The PDK used here is IHP SG13G2 with a modified .lib file: the timing, capacitance and power values were changed, while the .lef, .gds and wire RC files are unchanged. All results below are for the modified .lib, and differ from what the original PDK gives.

<file path="config.mk">
export PLATFORM = ihp-sg13g2
export DESIGN_NAME = prescaled_counter
export DESIGN_NICKNAME = d
export VERILOG_FILES = /design/src/rtl/prescaled_counter_pkg.sv /design/src/rtl/prescaled_counter_tick_gen.sv /design/src/rtl/prescaled_counter.sv
export SDC_FILE = /design/constraint.sdc
export NUM_CORES = 1
export LEC_CHECK = 0
export BUFFER_PORTS_ARGS = -buffer_cell sg13g2_buf_2
export CAP_MARGIN = 20
export CORE_MARGIN = 20
export CORE_UTILIZATION = 55
export DETAILED_ROUTE_END_ITERATION = 10
export LIB_FILES = /design/modified/sg13g2_stdcell_typ_1p20V_25C.lib
export PLACE_DENSITY = 0.77
export SYNTH_ARGS = -nofsm -noshare
export SYNTH_HDL_FRONTEND = slang
export SYNTH_HIERARCHICAL = 1
export SYNTH_SLANG_ARGS = --single-unit
</file>
<file path="constraint.sdc">
create_clock -name clk -period 1.4 [get_ports clk]
set_input_delay 0.28 -clock clk [delete_from_list [all_inputs] [get_ports clk]]
set_output_delay 0.28 -clock clk [all_outputs]
set_load 0.01 [all_outputs]
</file>
<file path="src/rtl/prescaled_counter_pkg.sv">
// ============================================================================
// Module  : prescaled_counter_pkg
// Brief   : Shared constants and elaboration-time helpers for prescaled_counter
// Revision: 1.0  initial release
// ============================================================================
`default_nettype none

package prescaled_counter_pkg;

    localparam int c_WIDTH_MIN = 1;
    localparam int c_WIDTH_MAX = 32;

    // A zero or negative tick rate yields DIV=0 so the range check can flag it.
    function automatic int calc_div(input int clk_hz, input int tick_hz);
        if (tick_hz <= 0) begin
            return 0;
        end
        return clk_hz / tick_hz;
    endfunction

    function automatic int pre_width(input int div);
        return (div <= 1) ? 1 : $clog2(div);
    endfunction

endpackage : prescaled_counter_pkg

`default_nettype wire

</file>
<file path="src/rtl/prescaled_counter_tick_gen.sv">
// ============================================================================
// Module  : tick_gen
// Brief   : Enable-gated prescaler producing one registered tick per DIV clocks
// Revision: 1.0  initial release
// ============================================================================
`default_nettype none

module tick_gen
    import prescaled_counter_pkg::*;
#(
    parameter int DIV = 1
) (
    input  logic clk,
    input  logic rst,
    input  logic en,
    input  logic clr,
    output logic tick
);

    localparam int                 c_PRE_W = pre_width(DIV);
    localparam logic [c_PRE_W-1:0] c_LAST  = c_PRE_W'(DIV - 1);

    generate
        if (DIV < 1) begin : g_div_check
            $error("tick_gen: DIV must be at least 1");
        end
    endgenerate

    logic [c_PRE_W-1:0] r_pre;
    logic               r_tick;
    logic               w_last;

    assign w_last = (r_pre == c_LAST);

    // Wrapping on the terminal value (not after it) keeps the period at DIV.
    always_ff @(posedge clk) begin
        if (rst || clr) begin
            r_pre  <= '0;
            r_tick <= 1'b0;
        end else if (en) begin
            r_tick <= w_last;
            r_pre  <= w_last ? '0 : r_pre + c_PRE_W'(1);
        end else begin
            r_tick <= 1'b0;
        end
    end

    assign tick = r_tick;

endmodule : tick_gen

`default_nettype wire

</file>
<file path="src/rtl/prescaled_counter.sv">
// ============================================================================
// Module  : prescaled_counter
// Brief   : Up/down counter stepped by a CLK_HZ/TICK_HZ prescaler, with load.
//           Define PRESCALED_COUNTER_SAT_EN to saturate instead of wrapping.
// Revision: 1.0  initial release
// ============================================================================
`default_nettype none

module prescaled_counter
    import prescaled_counter_pkg::*;
#(
    parameter int CLK_HZ  = 12000000,
    parameter int TICK_HZ = 1,
    parameter int WIDTH   = 4
) (
    input  logic             clk,
    input  logic             rst,
    input  logic             en,
    input  logic             up,
    input  logic             load,
    input  logic [WIDTH-1:0] load_val,
    output logic [WIDTH-1:0] count,
    output logic             tick,
    output logic             term
);

    localparam int c_DIV = calc_div(CLK_HZ, TICK_HZ);

    generate
        if (c_DIV < 1) begin : g_div_check
            $error("prescaled_counter: CLK_HZ/TICK_HZ must be at least 1");
        end
        if ((WIDTH < c_WIDTH_MIN) || (WIDTH > c_WIDTH_MAX)) begin : g_width_check
            $error("prescaled_counter: WIDTH must be within 1..32");
        end
    endgenerate

    logic             w_tick;
    logic             w_step_en;
    logic             w_at_max;
    logic             w_at_min;
    logic             w_boundary;
    logic [WIDTH-1:0] w_next;
    logic [WIDTH-1:0] r_count;
    logic             r_term;

    tick_gen #(
        .DIV (c_DIV)
    ) u_tick_gen (
        .clk  (clk),
        .rst  (rst),
        .en   (en),
        .clr  (load),
        .tick (w_tick)
    );

    assign w_step_en  = en & w_tick;
    assign w_at_max   = (r_count == '1);
    assign w_at_min   = (r_count == '0);
    assign w_boundary = up ? w_at_max : w_at_min;

    always_comb begin
        w_next = r_count;
`ifdef PRESCALED_COUNTER_SAT_EN
        if (!w_boundary) begin
            w_next = up ? r_count + WIDTH'(1) : r_count - WIDTH'(1);
        end
`else
        w_next = up ? r_count + WIDTH'(1) : r_count - WIDTH'(1);
`endif
    end

    // Load outranks a step that is due in the same cycle; the step is dropped.
    always_ff @(posedge clk) begin
        if (rst) begin
            r_count <= '0;
            r_term  <= 1'b0;
        end else if (load) begin
            r_count <= load_val;
            r_term  <= 1'b0;
        end else if (w_step_en) begin
            r_count <= w_next;
            r_term  <= w_boundary;
        end else begin
            r_term  <= 1'b0;
        end
    end

    assign count = r_count;
    assign tick  = w_tick;
    assign term  = r_term;

endmodule : prescaled_counter

`default_nettype wire
</file>
<file path="ihp-sg13g2_excerpts/config.mk">
# Some lines of ihp-sg13g2/config.mk
# The design's config.mk overrides what is set with ?=.
export DONT_USE_CELLS += \
sg13g2_lgcp_1 \
sg13g2_sighold \
sg13g2_slgcp_1 \
sg13g2_dfrbp_2
export MIN_ROUTING_LAYER    ?= Metal2
export MAX_ROUTING_LAYER    ?= Metal5
</file>
<file path="ihp-sg13g2_excerpts/tech.lef">
# Some lines of ihp-sg13g2/lef/sg13g2_tech.lef
LAYER Metal1
  TYPE ROUTING ;
  DIRECTION HORIZONTAL ;
  PITCH 0.42 ;
  WIDTH 0.16 ;
END Metal1
LAYER Metal2
  TYPE ROUTING ;
  DIRECTION VERTICAL ;
  PITCH 0.48 ;
  WIDTH 0.20 ;
END Metal2
LAYER Metal3
  TYPE ROUTING ;
  DIRECTION HORIZONTAL ;
  PITCH 0.42 ;
  WIDTH 0.20 ;
END Metal3
LAYER Metal4
  TYPE ROUTING ;
  DIRECTION VERTICAL ;
  PITCH 0.48 ;
  WIDTH 0.20 ;
END Metal4
LAYER Metal5
  TYPE ROUTING ;
  DIRECTION HORIZONTAL ;
  PITCH 0.42 ;
  WIDTH 0.20 ;
END Metal5
# Some lines of ihp-sg13g2/lef/sg13g2_stdcell.lef
SITE CoreSite
  CLASS CORE ;
  SIZE 0.48 BY 3.78 ;
END CoreSite
</file>
<file path="ihp-sg13g2_excerpts/setRC.tcl">
# Some lines of ihp-sg13g2/setRC.tcl
# Resistance in kohm and capacitance in pF, per um of wire. Final timing uses extracted values instead.
set_layer_rc -layer Metal2 -resistance 2.53519E-03 -capacitance 1.69121E-04
set_layer_rc -layer Metal3 -resistance 1.54329E-03 -capacitance 1.82832E-04
set_layer_rc -layer Metal4 -resistance 6.31424E-04 -capacitance 1.66454E-04
set_layer_rc -layer Metal5 -resistance 6.84051E-04 -capacitance 8.57431E-05
set_wire_rc -signal -resistance 2.07259E-03 -capacitance 1.73072E-04
set_wire_rc -clock -resistance 2.48603E-03 -capacitance 1.44812E-04
</file>
<file path="ihp-sg13g2_excerpts/modified/cells.lib">
/* modified .lib (not the original values) */
/* Excerpt of the modified library that the flow read. It holds, for a selection of cell families,
   the type with the most instances after synthesis (run 1). Some cells of the worst setup path
   after synthesis (run 1) are included. Some of that path's arcs have their delay table, with only
   the index points near the path's slews and loads. Of an arc's conditions, only those that set its
   delay on the path are kept. The other tables are samples, cut to their first index points.
   Everything else is left out. */
/* /design/modified/sg13g2_stdcell_typ_1p20V_25C.lib (modified) */
library (sg13g2_stdcell_typ_1p20V_25C) {
  delay_model : table_lookup;
  capacitive_load_unit (1,pf);
  leakage_power_unit : "1pW";
  time_unit : "1ns";
  voltage_unit : "1V";
  nom_voltage : 1.2;
  power_lut_template (POWER_7x7ds1) {
    variable_1 : input_transition_time;
    variable_2 : total_output_net_capacitance;
  }
  lu_table_template (TIMING_DELAY_7x7ds1) {
    variable_1 : input_net_transition;
    variable_2 : total_output_net_capacitance;
  }
  power_lut_template (passive_POWER_7x1ds1) {
    variable_1 : input_transition_time;
  }
  cell (sg13g2_a21oi_1) {
    area : 9.072;
    cell_leakage_power : 162.557;
    pin (Y) {
      direction : "output";
      function : "!((A1*A2)+B1)";
      max_capacitance : 0.3;
      timing () {
        related_pin : "A1";
        timing_sense : negative_unate;
        timing_type : combinational;
        cell_rise (TIMING_DELAY_7x7ds1) {
          index_1 ("0.0186, 0.0966");
          index_2 ("0.001, 0.0234, 0.039");
          values ( \
            "0.0492557, 0.187638, 0.282173", \
            "0.0762802, 0.22172, 0.3167" \
          );
        }
      }
    }
    pin (A1) {
      direction : "input";
      capacitance : 0.00458116;
      rise_capacitance : 0.0045386;
      fall_capacitance : 0.00462372;
    }
    pin (A2) {
      direction : "input";
      capacitance : 0.00463522;
      rise_capacitance : 0.00470565;
      fall_capacitance : 0.0045648;
    }
    pin (B1) {
      direction : "input";
      capacitance : 0.004375;
      rise_capacitance : 0.00448218;
      fall_capacitance : 0.00426784;
    }
  }
  cell (sg13g2_and4_2) {
    area : 16.3296;
    cell_leakage_power : 359.428;
    pin (X) {
      direction : "output";
      function : "(A*B*C*D)";
      max_capacitance : 0.6;
      timing () {
        related_pin : "B";
        timing_sense : positive_unate;
        timing_type : combinational;
        cell_rise (TIMING_DELAY_7x7ds1) {
          index_1 ("0.0186, 0.0966");
          index_2 ("0.001, 0.0468, 0.078");
          values ( \
            "0.144939, 0.237485, 0.281474", \
            "0.173701, 0.266186, 0.310588" \
          );
        }
      }
    }
    pin (A) {
      direction : "input";
      capacitance : 0.00351303;
      rise_capacitance : 0.00350013;
      fall_capacitance : 0.00352595;
    }
    pin (B) {
      direction : "input";
      capacitance : 0.00368902;
      rise_capacitance : 0.00374695;
      fall_capacitance : 0.00363111;
    }
    pin (C) {
      direction : "input";
      capacitance : 0.00368578;
      rise_capacitance : 0.00375741;
      fall_capacitance : 0.00361415;
    }
    pin (D) {
      direction : "input";
      capacitance : 0.00369571;
      rise_capacitance : 0.00378127;
      fall_capacitance : 0.00361015;
    }
  }
  cell (sg13g2_buf_1) {
    area : 7.2576;
    cell_leakage_power : 148.928;
    pin (X) {
      direction : "output";
      function : "A";
      max_capacitance : 0.3;
      timing () {
        related_pin : "A";
        timing_sense : positive_unate;
        timing_type : combinational;
        cell_rise (TIMING_DELAY_7x7ds1) {
          index_1 ("0.0186, 0.0966, 0.174");
          index_2 ("0.001, 0.0234, 0.039");
          values ( \
            "0.0352876, 0.0818736, 0.112813", \
            "0.0589118, 0.105952, 0.136941", \
            "0.0736895, 0.121253, 0.152184" \
          );
        }
      }
    }
    pin (A) {
      direction : "input";
      capacitance : 0.00321401;
      rise_capacitance : 0.00325568;
      fall_capacitance : 0.00317235;
    }
  }
  cell (sg13g2_dfrbpq_1) {
    area : 48.9888;
    cell_leakage_power : 745.353;
    pin (Q) {
      direction : "output";
      function : "IQ";
      max_capacitance : 0.3;
      timing () {
        related_pin : "CLK";
        timing_sense : non_unate;
        timing_type : rising_edge;
        cell_rise (TIMING_DELAY_7x7ds1) {
          index_1 ("0.0186, 0.0966");
          index_2 ("0.001, 0.0234");
          values ( \
            "0.167254, 0.237065", \
            "0.207455, 0.277881" \
          );
        }
      }
    }
    pin (CLK) {
      direction : "input";
      capacitance : 0.00329592;
      rise_capacitance : 0.00353353;
      fall_capacitance : 0.00301871;
      internal_power () {
        rise_power (passive_POWER_7x1ds1) {
          index_1 ("0.0186, 0.0966, 0.174");
          values ( \
            "0.0153551, 0.0148181, 0.0148548" \
          );
        }
      }
    }
    pin (D) {
      direction : "input";
      capacitance : 0.00168935;
      rise_capacitance : 0.00167734;
      fall_capacitance : 0.00170137;
    }
    pin (RESET_B) {
      direction : "input";
      capacitance : 0.00605313;
      rise_capacitance : 0.00606494;
      fall_capacitance : 0.00604327;
    }
    ff (IQ,IQN) {
      clear : "RESET_B'";
      clocked_on : "CLK";
      next_state : "D";
    }
  }
  cell (sg13g2_inv_1) {
    area : 5.4432;
    cell_leakage_power : 88.8345;
    pin (Y) {
      direction : "output";
      function : "!(A)";
      max_capacitance : 0.3;
      timing () {
        related_pin : "A";
        timing_sense : negative_unate;
        timing_type : combinational;
        cell_rise (TIMING_DELAY_7x7ds1) {
          index_1 ("0.0186, 0.0966, 0.174");
          index_2 ("0.001, 0.0234");
          values ( \
            "0.0127501, 0.0526361", \
            "0.0246967, 0.078975", \
            "0.0306648, 0.0998386" \
          );
        }
      }
    }
    pin (A) {
      direction : "input";
      capacitance : 0.00384238;
      rise_capacitance : 0.00391173;
      fall_capacitance : 0.00377305;
    }
  }
  cell (sg13g2_mux2_2) {
    area : 19.9584;
    cell_leakage_power : 797.973;
    pin (X) {
      direction : "output";
      function : "(!S*A0)+(S*A1)";
      max_capacitance : 0.6;
      timing () {
        related_pin : "A0";
        timing_sense : positive_unate;
        timing_type : combinational;
        cell_rise (TIMING_DELAY_7x7ds1) {
          index_1 ("0.0186, 0.0966, 0.174");
          index_2 ("0.001, 0.0468");
          values ( \
            "0.0846107, 0.157696", \
            "0.120028, 0.193534", \
            "0.145757, 0.220807" \
          );
        }
      }
    }
    pin (A0) {
      direction : "input";
      capacitance : 0.00288296;
      rise_capacitance : 0.00292401;
      fall_capacitance : 0.0028419;
    }
    pin (A1) {
      direction : "input";
      capacitance : 0.00299028;
      rise_capacitance : 0.00303148;
      fall_capacitance : 0.00294909;
    }
    pin (S) {
      direction : "input";
      capacitance : 0.00524387;
      rise_capacitance : 0.00529214;
      fall_capacitance : 0.00519558;
    }
  }
  cell (sg13g2_nand4_1) {
    area : 10.8864;
    cell_leakage_power : 179.481;
    pin (Y) {
      direction : "output";
      function : "!(A*B*C*D)";
      max_capacitance : 0.3;
      timing () {
        related_pin : "D";
        timing_sense : negative_unate;
        timing_type : combinational;
        cell_fall (TIMING_DELAY_7x7ds1) {
          index_1 ("0.0186, 0.0966");
          index_2 ("0.001, 0.0234");
          values ( \
            "0.0879337, 0.276543", \
            "0.115322, 0.307384" \
          );
        }
      }
    }
    pin (A) {
      direction : "input";
      capacitance : 0.00315813;
      rise_capacitance : 0.00319272;
      fall_capacitance : 0.00312354;
    }
    pin (B) {
      direction : "input";
      capacitance : 0.00331137;
      rise_capacitance : 0.00341768;
      fall_capacitance : 0.00320506;
    }
    pin (C) {
      direction : "input";
      capacitance : 0.00333198;
      rise_capacitance : 0.00345226;
      fall_capacitance : 0.00321169;
    }
    pin (D) {
      direction : "input";
      capacitance : 0.00329927;
      rise_capacitance : 0.0034334;
      fall_capacitance : 0.00316516;
    }
  }
  cell (sg13g2_nor2_1) {
    area : 7.2576;
    cell_leakage_power : 130.19;
    pin (Y) {
      direction : "output";
      function : "!(A+B)";
      max_capacitance : 0.3;
      timing () {
        related_pin : "B";
        timing_sense : negative_unate;
        timing_type : combinational;
        cell_fall (TIMING_DELAY_7x7ds1) {
          index_1 ("0.0186, 0.0966");
          index_2 ("0.001, 0.0234, 0.039");
          values ( \
            "0.0184285, 0.0619421, 0.0908972", \
            "0.0362851, 0.100616, 0.13204" \
          );
        }
      }
      internal_power () {
        related_pin : "B";
        rise_power (POWER_7x7ds1) {
          index_1 ("0.0186, 0.0966, 0.174");
          index_2 ("0.001, 0.0234");
          values ( \
            "0.00197527, 0.00234472", \
            "0.0019015, 0.00212074", \
            "0.00203776, 0.00210118" \
          );
        }
      }
    }
    pin (A) {
      direction : "input";
      capacitance : 0.00349678;
      rise_capacitance : 0.00346401;
      fall_capacitance : 0.00352956;
    }
    pin (B) {
      direction : "input";
      capacitance : 0.00335692;
      rise_capacitance : 0.00344169;
      fall_capacitance : 0.00327214;
    }
  }
  cell (sg13g2_nor4_1) {
    area : 10.8864;
    pin (Y) {
      direction : "output";
      function : "!(A+B+C+D)";
      max_capacitance : 0.3;
      timing () {
        related_pin : "A";
        timing_sense : negative_unate;
        timing_type : combinational;
        cell_rise (TIMING_DELAY_7x7ds1) {
          index_1 ("0.0966, 0.174, 0.3294");
          index_2 ("0.001, 0.0234");
          values ( \
            "0.118575, 0.343285", \
            "0.13273, 0.359505", \
            "0.152057, 0.388213" \
          );
        }
      }
    }
    pin (A) {
      direction : "input";
      capacitance : 0.00343476;
      rise_capacitance : 0.00339526;
      fall_capacitance : 0.00347425;
    }
    pin (B) {
      direction : "input";
      capacitance : 0.00345345;
      rise_capacitance : 0.00344295;
      fall_capacitance : 0.00346394;
    }
    pin (C) {
      direction : "input";
      capacitance : 0.00341818;
      rise_capacitance : 0.0034341;
      fall_capacitance : 0.00340225;
    }
    pin (D) {
      direction : "input";
      capacitance : 0.00325748;
      rise_capacitance : 0.00336313;
      fall_capacitance : 0.00315184;
    }
  }
  cell (sg13g2_o21ai_1) {
    area : 9.072;
    cell_leakage_power : 302.67;
    pin (Y) {
      direction : "output";
      function : "!((A1+A2)*B1)";
      max_capacitance : 0.3;
      timing () {
        related_pin : "A1";
        timing_sense : negative_unate;
        timing_type : combinational;
        cell_rise (TIMING_DELAY_7x7ds1) {
          index_1 ("0.0186, 0.0966");
          index_2 ("0.001, 0.0234, 0.039");
          values ( \
            "0.0661731, 0.221391, 0.327674", \
            "0.0943948, 0.253472, 0.360035" \
          );
        }
      }
    }
    pin (A1) {
      direction : "input";
      capacitance : 0.00374242;
      rise_capacitance : 0.00384524;
      fall_capacitance : 0.0036396;
    }
    pin (A2) {
      direction : "input";
      capacitance : 0.00370807;
      rise_capacitance : 0.00391557;
      fall_capacitance : 0.00350056;
    }
    pin (B1) {
      direction : "input";
      capacitance : 0.00356269;
      rise_capacitance : 0.00366258;
      fall_capacitance : 0.0034628;
    }
  }
  cell (sg13g2_or2_1) {
    area : 9.072;
    cell_leakage_power : 305.621;
    pin (X) {
      direction : "output";
      function : "(A+B)";
      max_capacitance : 0.3;
      timing () {
        related_pin : "A";
        timing_sense : positive_unate;
        timing_type : combinational;
        cell_rise (TIMING_DELAY_7x7ds1) {
          index_1 ("0.0186, 0.0966, 0.174");
          index_2 ("0.001, 0.0234");
          values ( \
            "0.038893, 0.0844153", \
            "0.064536, 0.110419", \
            "0.0810729, 0.127556" \
          );
        }
      }
    }
    pin (A) {
      direction : "input";
      capacitance : 0.00249344;
      rise_capacitance : 0.00248389;
      fall_capacitance : 0.00250297;
    }
    pin (B) {
      direction : "input";
      capacitance : 0.00232009;
      rise_capacitance : 0.00237245;
      fall_capacitance : 0.00226772;
    }
  }
  cell (sg13g2_tiehi) {
    area : 7.2576;
    cell_leakage_power : 110.326;
    pin (L_HI) {
      direction : "output";
      function : "1";
    }
  }
  cell (sg13g2_xnor2_1) {
    area : 14.5152;
    cell_leakage_power : 547.295;
    pin (Y) {
      direction : "output";
      function : "!(A^B)";
      max_capacitance : 0.3;
      timing () {
        related_pin : "B";
        timing_sense : positive_unate;
        timing_type : combinational;
        when : "A";
        cell_rise (TIMING_DELAY_7x7ds1) {
          index_1 ("0.0966, 0.174");
          index_2 ("0.001, 0.0234");
          values ( \
            "0.0782582, 0.131556", \
            "0.0949096, 0.148905" \
          );
        }
      }
      internal_power () {
        related_pin : "B";
        rise_power (POWER_7x7ds1) {
          index_1 ("0.0186, 0.0966, 0.174");
          index_2 ("0.001, 0.0234, 0.039");
          values ( \
            "0.0111365, 0.0110902, 0.0108376", \
            "0.0106645, 0.0108852, 0.0108315", \
            "0.0106723, 0.0109047, 0.0108277" \
          );
        }
      }
    }
    pin (A) {
      direction : "input";
      capacitance : 0.00562179;
      rise_capacitance : 0.00565498;
      fall_capacitance : 0.0055886;
    }
    pin (B) {
      direction : "input";
      capacitance : 0.00508831;
      rise_capacitance : 0.00510961;
      fall_capacitance : 0.00506701;
    }
  }
}
</file>
# results with the modified .lib
Word-level counts from Yosys, hierarchy flattened
Index checks and enable logic that the tools add are counted.

Output and inout port bits: 6. Word-level logic and storage cells: 22. Flip-flop bits (word level): 30.

Multiplexer cells: 5. Add/subtract/negate cells: 3. Reduce and logical (&&, ||, !) cells: 5. Bitwise operators: 3. Equal/unequal tests: 2.

Operators with widths (count): adder 24 x 1 -> 24 bit (second input constant) (1); == test 24 bit (second input constant) (1); two-way mux 24 bit (1); two-way mux 4 bit (3); adder 4 x 1 -> 4 bit (second input constant) (1); == test 4 bit (second input constant) (1); logical NOT 4 bit (1); subtractor 4 x 1 -> 4 bit (second input constant) (1); OR reduction 3 bit (1); NOT 1 bit (2); nonzero test 2 bit (1); OR reduction 2 bit (1); bitwise AND 1 bit (1); logical OR 1 bit (1); two-way mux 1 bit (1).

Logic depth before layout (Yosys ltp)
Gate-level depths: netlist (run 1).

Word-level depth: 4. Gate-level depth with buffers: 6.

Modules after synthesis
Netlist (run 1), hierarchy kept.

Modules (own cells, without submodules): tick_gen (seq. area each 1224.7 µm², instances 1, cells each 132, area an instance 2302.4 µm²); prescaled_counter (seq. area each 244.9 µm², instances 1, cells each 33, area an instance 542.5 µm²).

Worst setup path before layout (run 1)
No wires, ideal clock.

Path type: flip-flop to flip-flop. Start: register u_tick_gen.r_pre[5]. End: register u_tick_gen.r_pre[19]. Path buffers: 0. Arrival: 1006 ps. Stages on the path, launching flop included: 6. Required time: 1272 ps. Clock period less this slack: 1134 ps. Setup slack: 266 ps. Setup time: 128 ps. Path through: dfrbpq_1 > and4_2 > nand4_1 > nor4_1 > xnor2_1 > nor2_1.

Word-level cells in the longest chain between the ends: 2. Elaborated cells between the ends (all ways): 3. Classes of those cells: add/sub (1); eq/ne (1); mux (1).

RTL lines: start: declaration (RTL line prescaled_counter_tick_gen.sv:29) `logic [c_PRE_W-1:0] r_pre;`; start signal: assignment (RTL line prescaled_counter_tick_gen.sv:42) `r_pre <= w_last ? '0 : r_pre + c_PRE_W'(1);`; adder 24 x 1 -> 24 bit / == test 24 bit (equally long branches) (RTL line prescaled_counter_tick_gen.sv:42, prescaled_counter_tick_gen.sv:33); two-way mux 24 bit (*) (RTL line prescaled_counter_tick_gen.sv:42).

Every way passes the cells marked *; elsewhere a longest branch is shown, timed or not. A chain may end at the register's enable or synchronous reset.

Final worst setup path (run 1)
Start: register u_tick_gen.r_pre[20]. End: register u_tick_gen.r_pre[20].

Same word-level chain as after synthesis.

The excerpt's cells in the synthesized netlist (run 1)
Instances and area: dfrbpq_1 (count 30, area 1469.7 µm²); nor2_1 (count 29, area 210.5 µm²); xnor2_1 (count 15, area 217.7 µm²); nand4_1 (count 13, area 141.5 µm²); a21oi_1 (count 7, area 63.5 µm²); nor4_1 (count 6, area 65.3 µm²); inv_1 (count 5, area 27.2 µm²); o21ai_1 (count 3, area 27.2 µm²); and4_2 (count 2, area 32.7 µm²); or2_1 (count 2, area 18.1 µm²); buf_1 (count 2, area 14.5 µm²); tiehi (count 2, area 14.5 µm²); mux2_2 (count 1, area 20.0 µm²); other types (17) (count 48, area 522.5 µm²); total (count 165, area 2844.9 µm²).

Cell delays on the worst setup path before layout (run 1)
No wires, ideal clock.

Path type: flip-flop to flip-flop. Launch clock arrival: 0.0000 ns.

Arc by arc: dfrbpq_1 (arc CLK->Q, edges rise->rise, input slew 0.0000 ns, fanout 5, load capacitance 0.0198 pF, arc delay 0.2162 ns, arrival at the output 0.2162 ns); and4_2 (arc B->X, edges rise->rise, input slew 0.0957 ns, fanout 5, load capacitance 0.0176 pF, arc delay 0.2070 ns, arrival at the output 0.4232 ns); nand4_1 (arc D->Y, edges rise->fall, input slew 0.0662 ns, fanout 6, load capacitance 0.0208 pF, arc delay 0.2729 ns, arrival at the output 0.6960 ns); nor4_1 (arc A->Y, edges fall->rise, input slew 0.2738 ns, fanout 1, load capacitance 0.0051 pF, arc delay 0.1879 ns, arrival at the output 0.8839 ns); xnor2_1 (arc B->Y, edges rise->rise, input slew 0.1341 ns, fanout 1, load capacitance 0.0034 pF, arc delay 0.0922 ns, arrival at the output 0.9761 ns); nor2_1 (arc B->Y, edges rise->fall, input slew 0.0605 ns, fanout 1, load capacitance 0.0017 pF, arc delay 0.0297 ns, arrival at the output 1.0058 ns).

Arrival: 1.0058 ns. Required time: 1.2721 ns. Setup slack: 0.2663 ns.

# results with the modified .lib
==> run_results.csv, run 1 <==
group,metric,value,unit
final_layout,area_growth,17.8,%
global_routing,grt_first_pass_wirelength,7080,um
pwr,p_int,2.00,mW
worst_setup_path,cp_slowest_cell,"nor4_1",
logic_synthesis,synth_compound_area_share,4.02,%
clocking,clkTransAtPathRegs,0.03,ns
worst_setup_path,crit_required,1.43,ns
min_path,whs_path_depth,2,
final_layout,stdcell_count,222,
worst_setup_path,critPathMaxFanout,5,
sta,slew_violations,0,
logic_synthesis,yosysSeqAreaShare,51.7,%
pwr,leakagePower,195,nW
worst_setup_path,cpPeakStageDelay,0.26,ns
drt,vias_per_cell,5.59,
logic_synthesis,synthXorXnorAreaFrac,13.8,%
worst_setup_path,ff2ff_path_depth,6,
die,dieArea,12500,um2
global_routing,grt_pass1_vias,1249,
clocking,root_buffer,"buf_4",
logic_synthesis,synthDistinctLibCells,30,
drt,wl_metal2,2570,um
placement,dp.cells,211,
sta,hold_viol_final,0,
logic_synthesis,synthSimpleGateAreaFrac,27.6,%
global_routing,grt_start_max_net_pins,9,
worst_setup_path,r2r_end,"u_tick_gen/r_pre[20]",
logic_synthesis,muxShareOfSynthArea,0.702,%
sta,rsz0062_at_grt,"false",
sta,slew_headroom,90.3,%
die,floorplan.rows,18,
sta,max_freq,748,MHz
drt,wl_per_cell,19.8,um
clocking,cts_buffers,9,
logic_synthesis,syn_area,2840,um2
drt,drtIter0Drc,73,
placement,dp_hpwl,3440,um
pwr,power_density,679,nW/um2
worst_setup_path,critPathCaptureType,"register",
sta,period_minus_slack,1.34,ns
sta,finClkSkew,0.00272,ns
logic_synthesis,yosysWarnings,4,
final_layout,utilization,68.9,%
clocking,cts.sinks,30,
drt,drc,0,
drt,totalWireLength,4410,um
die,die_h,112,um
placement,gp_congestion,0.487,
die,die_w,112,um
clocking,cts_setup_buffers,0,
drt,wl_metal4,140,um
min_path,hold-path-endpoint,"term",
status,outcome,"complete, no violations",
job,cap_viol_max_count,0,
global_routing,antenna_found_initial,0,
logic_synthesis,synth_comb_area_leader,"simple AND/OR/NAND/NOR gates",
logic_synthesis,netlist_instances,165,
worst_setup_path,rrSetupSlack,0.06,ns
drt,wl_metal3,1700,um
worst_setup_path,cp-start-kind,"register",
drt,firstDrtPassIters,4,
worst_setup_path,critical_path_class,"reg2reg",
clocking,clkLatencyLatePin,0.16,ns
final_layout,n_antenna_cell,0,
drt,num_vias,1240,
pwr,seqPwrFrac,71.9,%
die,taps,0,
logic_synthesis,avgSynthCellArea,17.2,um2
sta,fin_crit_sh,95.5,%
clocking,clock_path_buffers,2,
pwr,ir_worst_vdd,3.97,mV
pwr,switching_share,12.1,%
global_routing,grt-ovfl-total,0,
clocking,cts_tree,"done",
min_path,hold_path.class,"in2reg",
pwr,p_sw,275,uW
sta,setup_viol,0,
die,start_util,58.5,%
final_layout,drive_gt1_share,14.4,%
pwr,p_clk_share,25.2,%
die,coreArea,4870,um2
min_path,hp-start,"rst",
pwr,total_power,2.28,mW
die,io_pins,15,
pwr,combPwrFrac,3.0,%
sta,drv_fanout,0,
sta,worstMarginPinSlew,0.244,ns
worst_setup_path,cp_common_cell,"nand4_1",
worst_setup_path,crit_chain,"nand4_1 -> nor4_1 -> nand4_1 -> nand2b_1 -> buf_1 -> nor2_1",
clocking,hold_buffers,0,
placement,portBuffers,14,
clocking,cts_resized,0,
logic_synthesis,synth_seq_cells,30,
global_routing,grtUsageTotal,5.30,%
final_layout,layout.nets,231,
worst_setup_path,rr_startpoint,"u_tick_gen/r_pre[20]",
drt,ant_nets,0,
final_layout,fill_cells,240,
sta,fin_setup_tns,0,ns
clocking,htree_levels,3,
worst_setup_path,cp.arrival,1.37,ns
==> through the flow <==
step	setup slack [ns]	cell area (um2)	hold WS, ns
after CTS	0.101	3350	0.250
after global routing	0.00154	3350	0.243
after global placement	0.213	3200	0.315
final	0.0637	3350	0.258
after floorplan	0.266	3050	0.303
after detailed placement	0.111	3200	0.331
==> final cells by class <==
type / instances / area [um2] / area share, %
Timing Repair Buffer: 21 / 178 / 5.31
Tie cell: 30 / 218 / 6.50
Clock buffer: 11 / 149 / 4.44
Multi-Input combinational cell: 125 / 1310 / 39.1
Sequential cell: 30 / 1470 / 43.9
Inverter: 5 / 27.2 / 0.812
==> critical path, delay by kind of cell (launching register included) <==
family,cells,cell delay (ns)
buffers and inverters,1,0.11
flip-flops,1,0.23
AND/OR/NAND/NOR,5,0.88
==> cell usage in the layout, fill, tap and decap left out <==
| master | n |
|---|---|
| a21o_1 | 1 |
| a21oi_1 | 7 |
| a22oi_1 | 1 |
| and2_1 | 2 |
| and4_1 | 1 |
| and4_2 | 2 |
| buf_1 | 7 |
| buf_2 | 16 |
| buf_4 | 9 |
| dfrbpq_1 | 30 |
| inv_1 | 5 |
| mux2_2 | 1 |
| nand2_1 | 13 |
| nand2_2 | 1 |
| nand2b_1 | 2 |
| nand3_1 | 5 |
| nand3b_1 | 1 |
| nand4_1 | 13 |
| nor2_1 | 29 |
| nor2b_1 | 2 |
| nor3_1 | 2 |
| nor4_1 | 6 |
| nor4_2 | 1 |
| o21ai_1 | 3 |
| or2_1 | 2 |
| or3_1 | 1 |
| or3_2 | 1 |
| or4_2 | 1 |
| tiehi | 30 |
| xnor2_1 | 15 |
| xor2_1 | 12 |
==> per-layer routing <==
metal,vias to the layer above,part of all wire [%],track usage [%]
Metal4,2,3.2,0
Metal1,675,-,-
Metal5,-,0.068,0
Metal3,25,38,7.10
Metal2,538,58,15.2
==> power groups by stage <==
stage / clock network [mW] / logic (mW) / registers (mW)
6_report: 0.573 / 0.0673 / 1.64
5_1_grt: 0.622 / 0.0745 / 1.64
4_1_cts: 0.585 / 0.0662 / 1.64
3_5_place_dp: 0 / 0.0657 / 1.65
3_3_place_gp: 0 / 0.0643 / 1.65
2_1_floorplan: 0 / 0.0387 / 1.65
==> worst max-delay path by stage <==
stage                     cells past startpoint  slack [ns]                    to            startpoint
final                                         6        0.06  u_tick_gen/r_pre[20]  u_tick_gen/r_pre[20]
after CTS                                     6        0.10  u_tick_gen/r_pre[20]  u_tick_gen/r_pre[20]
after global routing                          6       0.002  u_tick_gen/r_pre[20]  u_tick_gen/r_pre[17]
after detailed placement                      6        0.11  u_tick_gen/r_pre[20]  u_tick_gen/r_pre[20]
after global placement                        7        0.21  u_tick_gen/r_pre[19]                    en
after floorplan                               5        0.27  u_tick_gen/r_pre[19]   u_tick_gen/r_pre[5]
==> synth_stat cells <==
library cell | count | area [um2]
dfrbpq_1 | 30 | 1470
nor2_1 | 29 | 210
xnor2_1 | 15 | 218
nand2_1 | 13 | 94.3
nand4_1 | 13 | 142
xor2_1 | 12 | 174
a21oi_1 | 7 | 63.5
nor4_1 | 6 | 65.3
inv_1 | 5 | 27.2
nand3_1 | 5 | 45.4
o21ai_1 | 3 | 27.2
and2_1 | 2 | 18.1
and4_2 | 2 | 32.7
buf_1 | 2 | 14.5
nand2b_1 | 2 | 18.1
nor2b_1 | 2 | 18.1
nor3_1 | 2 | 18.1
or2_1 | 2 | 18.1
tiehi | 2 | 14.5
a21o_1 | 1 | 12.7
a22oi_1 | 1 | 10.8
and4_1 | 1 | 14.5
buf_2 | 1 | 9.07
mux2_2 | 1 | 20.0
nand2_2 | 1 | 10.9
nand3b_1 | 1 | 12.7
nor4_2 | 1 | 21.8
or3_1 | 1 | 12.7
or3_2 | 1 | 14.5
or4_2 | 1 | 16.3
==> state kept, by name (all words and copies together) (netlist names) <==
signal,cells
count,4
u_tick_gen/r_pre,24
u_tick_gen/tick,1
term,1
==> kinds of logic (layout without fill, tap and decap cells) <==
kind of cell,count (synthesis),in the layout
xor+xnor,27,27
mux,1,1
simple gates,85,85
buf+inv,8,37
other cells,2,30
flops,30,30
compound gates,12,12
No activity file was read; power rests on OpenSTA's default activity.
==> run 2, diff against run 1 <==
- CORE_MARGIN: 20 -> 25
- CORE_UTILIZATION: 55 -> 50
- CTS_CLUSTER_DIAMETER: not set -> 50
- PLACE_DENSITY: 0.77 -> 0.71
# results with the modified .lib
==> run 2 against run 1 <==
Clock skew shrank 0.00059 ns. Register-to-register slack gained 0.06 ns. Maximum frequency grew 4.4%. Via count shrank 1.3%. First-iteration DRC count shrank 23%. Utilization shrank 6.7 points. Worst hold slack lost 0.0037 ns. Critical path depth shrank 1. Clock-buffer cell count is the same.
==> run_results.csv, run 2 (synthesis gave the netlist of run 1 again) <==
group,metric,value,unit
global_routing,grt_first_pass_wirelength,7370,um
final_layout,layout.nets,230,
sta,drv_fanout,0,
placement,dp_hpwl,3560,um
worst_setup_path,rrSetupSlack,0.12,ns
final_layout,multi_input_area,1310,um2
final_layout,finalInstanceArea,3340,um2
placement,gp_congestion,0.477,
placement,portBuffers,14,
sta,max_freq,782,MHz
clocking,cts_setup_buffers,0,
clocking,cts.sinks,30,
sta,worstMarginPinSlew,0.239,ns
final_layout,fill_cells,278,
final_layout,drive_gt1_share,14.5,%
worst_setup_path,rr_startpoint,"u_tick_gen/r_pre[0]",
job,cap_viol_max_count,0,
die,die_h,125,um
final_layout,mostFrequentLayoutCells,"dfrbpq_1 (30), tiehi (30), nor2_1 (29)",
sta,rsz0062_at_grt,"false",
sta,setup_viol,0,
global_routing,antenna_found_initial,0,
die,coreArea,5380,um2
pwr,leakagePower,258,nW
global_routing,grt_start_max_net_pins,9,
clocking,cts_tree,"done",
placement,dp.cells,210,
final_layout,stdcell_count,221,
worst_setup_path,crit_start,"u_tick_gen/r_pre[0]",
worst_setup_path,ff2ff_path_depth,5,
clocking,clkLatencyLatePin,0.16,ns
clocking,root_buffer,"buf_4",
final_layout,register_area,1470,um2
die,floorplan.rows,19,
pwr,power_density,682,nW/um2
clocking,htree_levels,3,
clocking,hold_buffers,0,
drt,wl_per_cell,20.8,um
final_layout,largest_register,"u_tick_gen/r_pre",
clocking,clkTransAtPathRegs,0.03,ns
sta,period_minus_slack,1.28,ns
sta,slew_violations,0,
worst_setup_path,critical_path_class,"reg2reg",
final_layout,area_growth,17.5,%
die,dieArea,15700,um2
min_path,hold_path.class,"in2reg",
sta,fin_crit_sh,91.4,%
die,taps,0,
final_layout,n_antenna_cell,0,
drt,totalWireLength,4590,um
pwr,ir_worst_vdd,4.48,mV
worst_setup_path,cp.arrival,1.29,ns
worst_setup_path,crit_required,1.41,ns
worst_setup_path,critPathMaxFanout,6,
global_routing,grtUsageTotal,4.15,%
die,die_w,125,um
sta,fin_setup_tns,0,ns
drt,num_vias,1224,
die,io_pins,15,
status,outcome,"complete, no violations",
clocking,clock_path_buffers,2,
drt,drtIter0Drc,56,
drt,drc,0,
placement,dpl_cell_area,3200,um2
clocking,cts_buffers,9,
worst_setup_path,critPathCaptureType,"register",
clocking,cts_resized,0,
global_routing,grt_pass1_vias,1253,
worst_setup_path,r2r_end,"u_tick_gen/r_pre[23]",
final_layout,largest_reg_flops,24,
drt,vias_per_cell,5.54,
sta,finClkSkew,0.00213,ns
sta,slew_headroom,90.5,%
worst_setup_path,critPathCapture,"u_tick_gen/r_pre[23]",
global_routing,grt-ovfl-total,0,
drt,ant_nets,0,
die,start_util,52.9,%
worst_setup_path,cp-start-kind,"register",
drt,firstDrtPassIters,6,
sta,hold_viol_final,0,
[run 2: report_power, final]
group / internal (mW) / switching [mW] / total [mW]
registers: 1.63 / 0.00804 / 1.64
clock network: 0.345 / 0.234 / 0.579
logic: 0.0285 / 0.0387 / 0.0672
total: 2.00 / 0.281 / 2.28
[run 2: layer usage]
layer / up-vias / GRT usage, % / wire length, um
Metal5: - / 0 / 0
Metal4: 0 / 0 / 21
Metal3: 8 / 6.11 / 1820
Metal2: 544 / 11.1 / 2740
Metal1: 672 / - / -
[run 2: critical path, stage by stage, from the launching register on]
cell	delay (ns)
dfrbpq_1	0.27
nand4_1	0.25
nor4_2	0.26
and2_1	0.17
a22oi_1	0.08
a21oi_1	0.11
[run 2: how the worst min path moves through the flow]
stage	start	end	depth (start not counted)
floorplan	u_tick_gen/r_pre[21]	u_tick_gen/r_pre[21]	2
global route	rst	count[0]	2
finish	rst	count[1]	2
CTS	rst	count[1]	2
global placement	u_tick_gen/r_pre[21]	u_tick_gen/r_pre[21]	2
detailed placement	u_tick_gen/r_pre[21]	u_tick_gen/r_pre[21]	2
[run 2: final cells by class]
type                       instances  share of cell area (%)
tie                               30                    6.51
multi-input combinational        125                    39.2
clock buffer                      11                    4.45
inverter                           5                   0.814
sequential                        30                    43.9
timing repair buffer              20                    5.10
[run 2: metrics by stage]
step | setup slack (ns) | total power, mW | utilization [%] | hold WS (ns)
detailed placement | 0.0932 | 1.71 | 59.4 | 0.321
global placement | 0.175 | 1.71 | 59.4 | 0.321
floorplan | 0.266 | 1.69 | - | 0.303
CTS | 0.139 | 2.30 | 62.2 | 0.250
global route | 0.0115 | 2.35 | 62.2 | 0.249
finish | 0.120 | 2.28 | 62.2 | 0.254
==> run 3, diff against run 2 <==
- CORE_MARGIN: 25 -> 22
- CORE_UTILIZATION: 50 -> 46
- PLACE_DENSITY: 0.71 -> 0.66
- SETUP_SLACK_MARGIN: not set -> 0.4
# results with the modified .lib
==> run 3 against run 2 <==
Global-route usage increased by 0.71 points. Worst hold slack got worse by 0.0024 ns. Maximum frequency increased by 17%. Total power increased by 3.4%. Worst setup slack improved by 0.18 ns. Sequential power about the same. Sequential cell count unchanged. Clock power increased by 12%. Final cell count increased by 17%. Critical path type unchanged. Critical endpoint is now u_tick_gen/r_pre[14]. Largest cell class unchanged. Largest power group unchanged.
==> run_results.csv, run 3 (synthesis gave the netlist of run 1 again) <==
group,metric,value,unit
status,outcome,"complete, no violations",
clocking,cts_buffers,9,
drt,totalWireLength,5140,um
global_routing,grtUsageTotal,4.86,%
die,io_pins,15,
sta,slew_violations,0,
min_path,hold_path.class,"in2reg",
final_layout,largest_reg_flops,24,
final_layout,layout_commonest_cell,"buf_1",
sta,finalHoldWorstSlack,0.252,ns
sta,hold_viol_final,0,
sta,period_minus_slack,1.10,ns
drt,firstDrtPassIters,4,
worst_setup_path,ff2ff_path_depth,7,
sta,rsz0062_at_grt,"true",
drt,num_vias,1432,
job,cap_viol_max_count,0,
die,dieArea,15000,um2
worst_setup_path,crit_chain,"buf_1 -> and4_2 -> nand4_1 -> buf_2 -> nor4_2 -> xnor2_1 -> nor2_1",
die,start_util,48.1,%
final_layout,fill_cells,316,
pwr,total_power,2.36,mW
drt,vias_per_cell,5.53,
clocking,root_buffer,"buf_4",
sta,slew_headroom,92.7,%
placement,portBuffers,14,
sta,fin_crit_sh,78.4,%
drt,wl_per_cell,19.9,um
sta,drv_fanout,0,
die,coreArea,5910,um2
drt,drtIter0Drc,65,
global_routing,use_metal4,0,%
clocking,cts_tree,"done",
placement,dp_hpwl,3390,um
worst_setup_path,r2r_end,"u_tick_gen/r_pre[14]",
placement,gp_congestion,0.509,
pwr,power_density,629,nW/um2
worst_setup_path,critical_path_class,"reg2reg",
die,floorplan.rows,20,
final_layout,drive_gt1_share,28.2,%
clocking,cts.sinks,30,
clocking,clock_path_buffers,2,
worst_setup_path,cpPeakStageDelay,0.22,ns
clocking,clkLatencyLatePin,0.16,ns
clocking,hold_buffers,0,
worst_setup_path,rr_startpoint,"u_tick_gen/r_pre[1]",
sta,setup_viol,0,
final_layout,largest_register,"u_tick_gen/r_pre",
drt,ant_nets,0,
worst_setup_path,cp-start-kind,"register",
pwr,ir_worst_vdd,4.13,mV
die,die_h,123,um
drt,drc,0,
die,taps,0,
clocking,clkTransAtPathRegs,0.03,ns
worst_setup_path,rrSetupSlack,0.30,ns
worst_setup_path,critPathMaxFanout,6,
global_routing,grt_util_metal2,13.8,%
final_layout,mostFrequentLayoutCells,"buf_1 (38), tiehi (30), buf_2 (22), nor2_1 (22), dfrbpq_2 (20)",
min_path,whs_path_depth,2,
global_routing,grt_use_metal3,6.55,%
global_routing,grt_first_pass_wirelength,8130,um
worst_setup_path,crit_required,1.43,ns
clocking,htree_levels,3,
sta,fin_setup_tns,0,ns
final_layout,layout.nets,263,
global_routing,grt.busiest_layer,"Metal2",
worst_setup_path,cp_slowest_cell,"dfrbpq_2",
final_layout,area_growth,31.9,%
final_layout,n_antenna_cell,0,
sta,max_freq,911,MHz
pwr,leakagePower,272,nW
global_routing,grt-ovfl-total,0,
global_routing,grt_start_max_net_pins,9,
global_routing,grt_pass1_vias,1344,
worst_setup_path,critPathCaptureType,"register",
global_routing,antenna_found_initial,0,
sta,worstMarginPinSlew,0.182,ns
die,die_w,123,um
min_path,hp-start,"rst",
sta,finClkSkew,0.00512,ns
worst_setup_path,crit_start,"u_tick_gen/r_pre[1]",
min_path,hold-path-endpoint,"count[1]",
worst_setup_path,cp.arrival,1.12,ns
run 3: cell types whose count changed in the layout (fill, tap and decap cells not counted), sizes merged:
| cell | before | now |
|---|---|---|
| buf | 31 | 69 |
run 3: area by class of cell:
class | count | area [um2] | share of cell area, %
inverter | 5 | 27.2 | 0.725
tie | 30 | 218 | 5.80
multi-input combinational | 125 | 1400 | 37.2
sequential | 30 | 1510 | 40.1
clock buffer | 16 | 185 | 4.93
timing repair buffer | 53 | 421 | 11.2
run 3: critical path, delay by kind of cell, from the launching register on:
family,cells,cell delay (ns)
and+or+nand+nor,4,0.50
DFF,1,0.22
buffers and inverters,2,0.17
xor gates and xnor gates,1,0.07
run 3: power breakdown:
group / total, mW / switching, mW / internal, mW
clock network: 0.646 / 0.248 / 0.398
registers: 1.64 / 0.00800 / 1.63
logic: 0.0734 / 0.0421 / 0.0313
total: 2.36 / 0.298 / 2.06
run 3: layer usage:
layer,share of wire [%],routed length [um]
Metal2,57,2920
Metal3,38,1940
Metal4,4.5,233
Metal5,1.1,55
run 3: timing repair:
action	CTS	global route
gates resized for setup	24	11
pin swaps	12	15
setup buffers	20	14
setup endpoints to repair	20	20
run 3: stage by stage:
stage / instance area (um2) / setup slack [ns] / util (%) / std cells
floorplan: 3060 / 0.282 / - / 193
global placement: 3200 / 0.190 / 54.0 / 209
detailed placement: 3200 / 0.132 / 54.0 / 209
CTS: 3620 / 0.342 / 61.1 / 245
global route: 3750 / 0.210 / 63.4 / 259
finish: 3750 / 0.303 / 63.4 / 259
run 3: worst max path at each step:
stage / endpoint / cells past startpoint
after floorplan: u_tick_gen/r_pre[14] / 5
after global placement: u_tick_gen/r_pre[17] / 6
after detailed placement: u_tick_gen/r_pre[23] / 6
after CTS: u_tick_gen/r_pre[18] / 7
after global routing: u_tick_gen/r_pre[14] / 7
final: u_tick_gen/r_pre[14] / 7
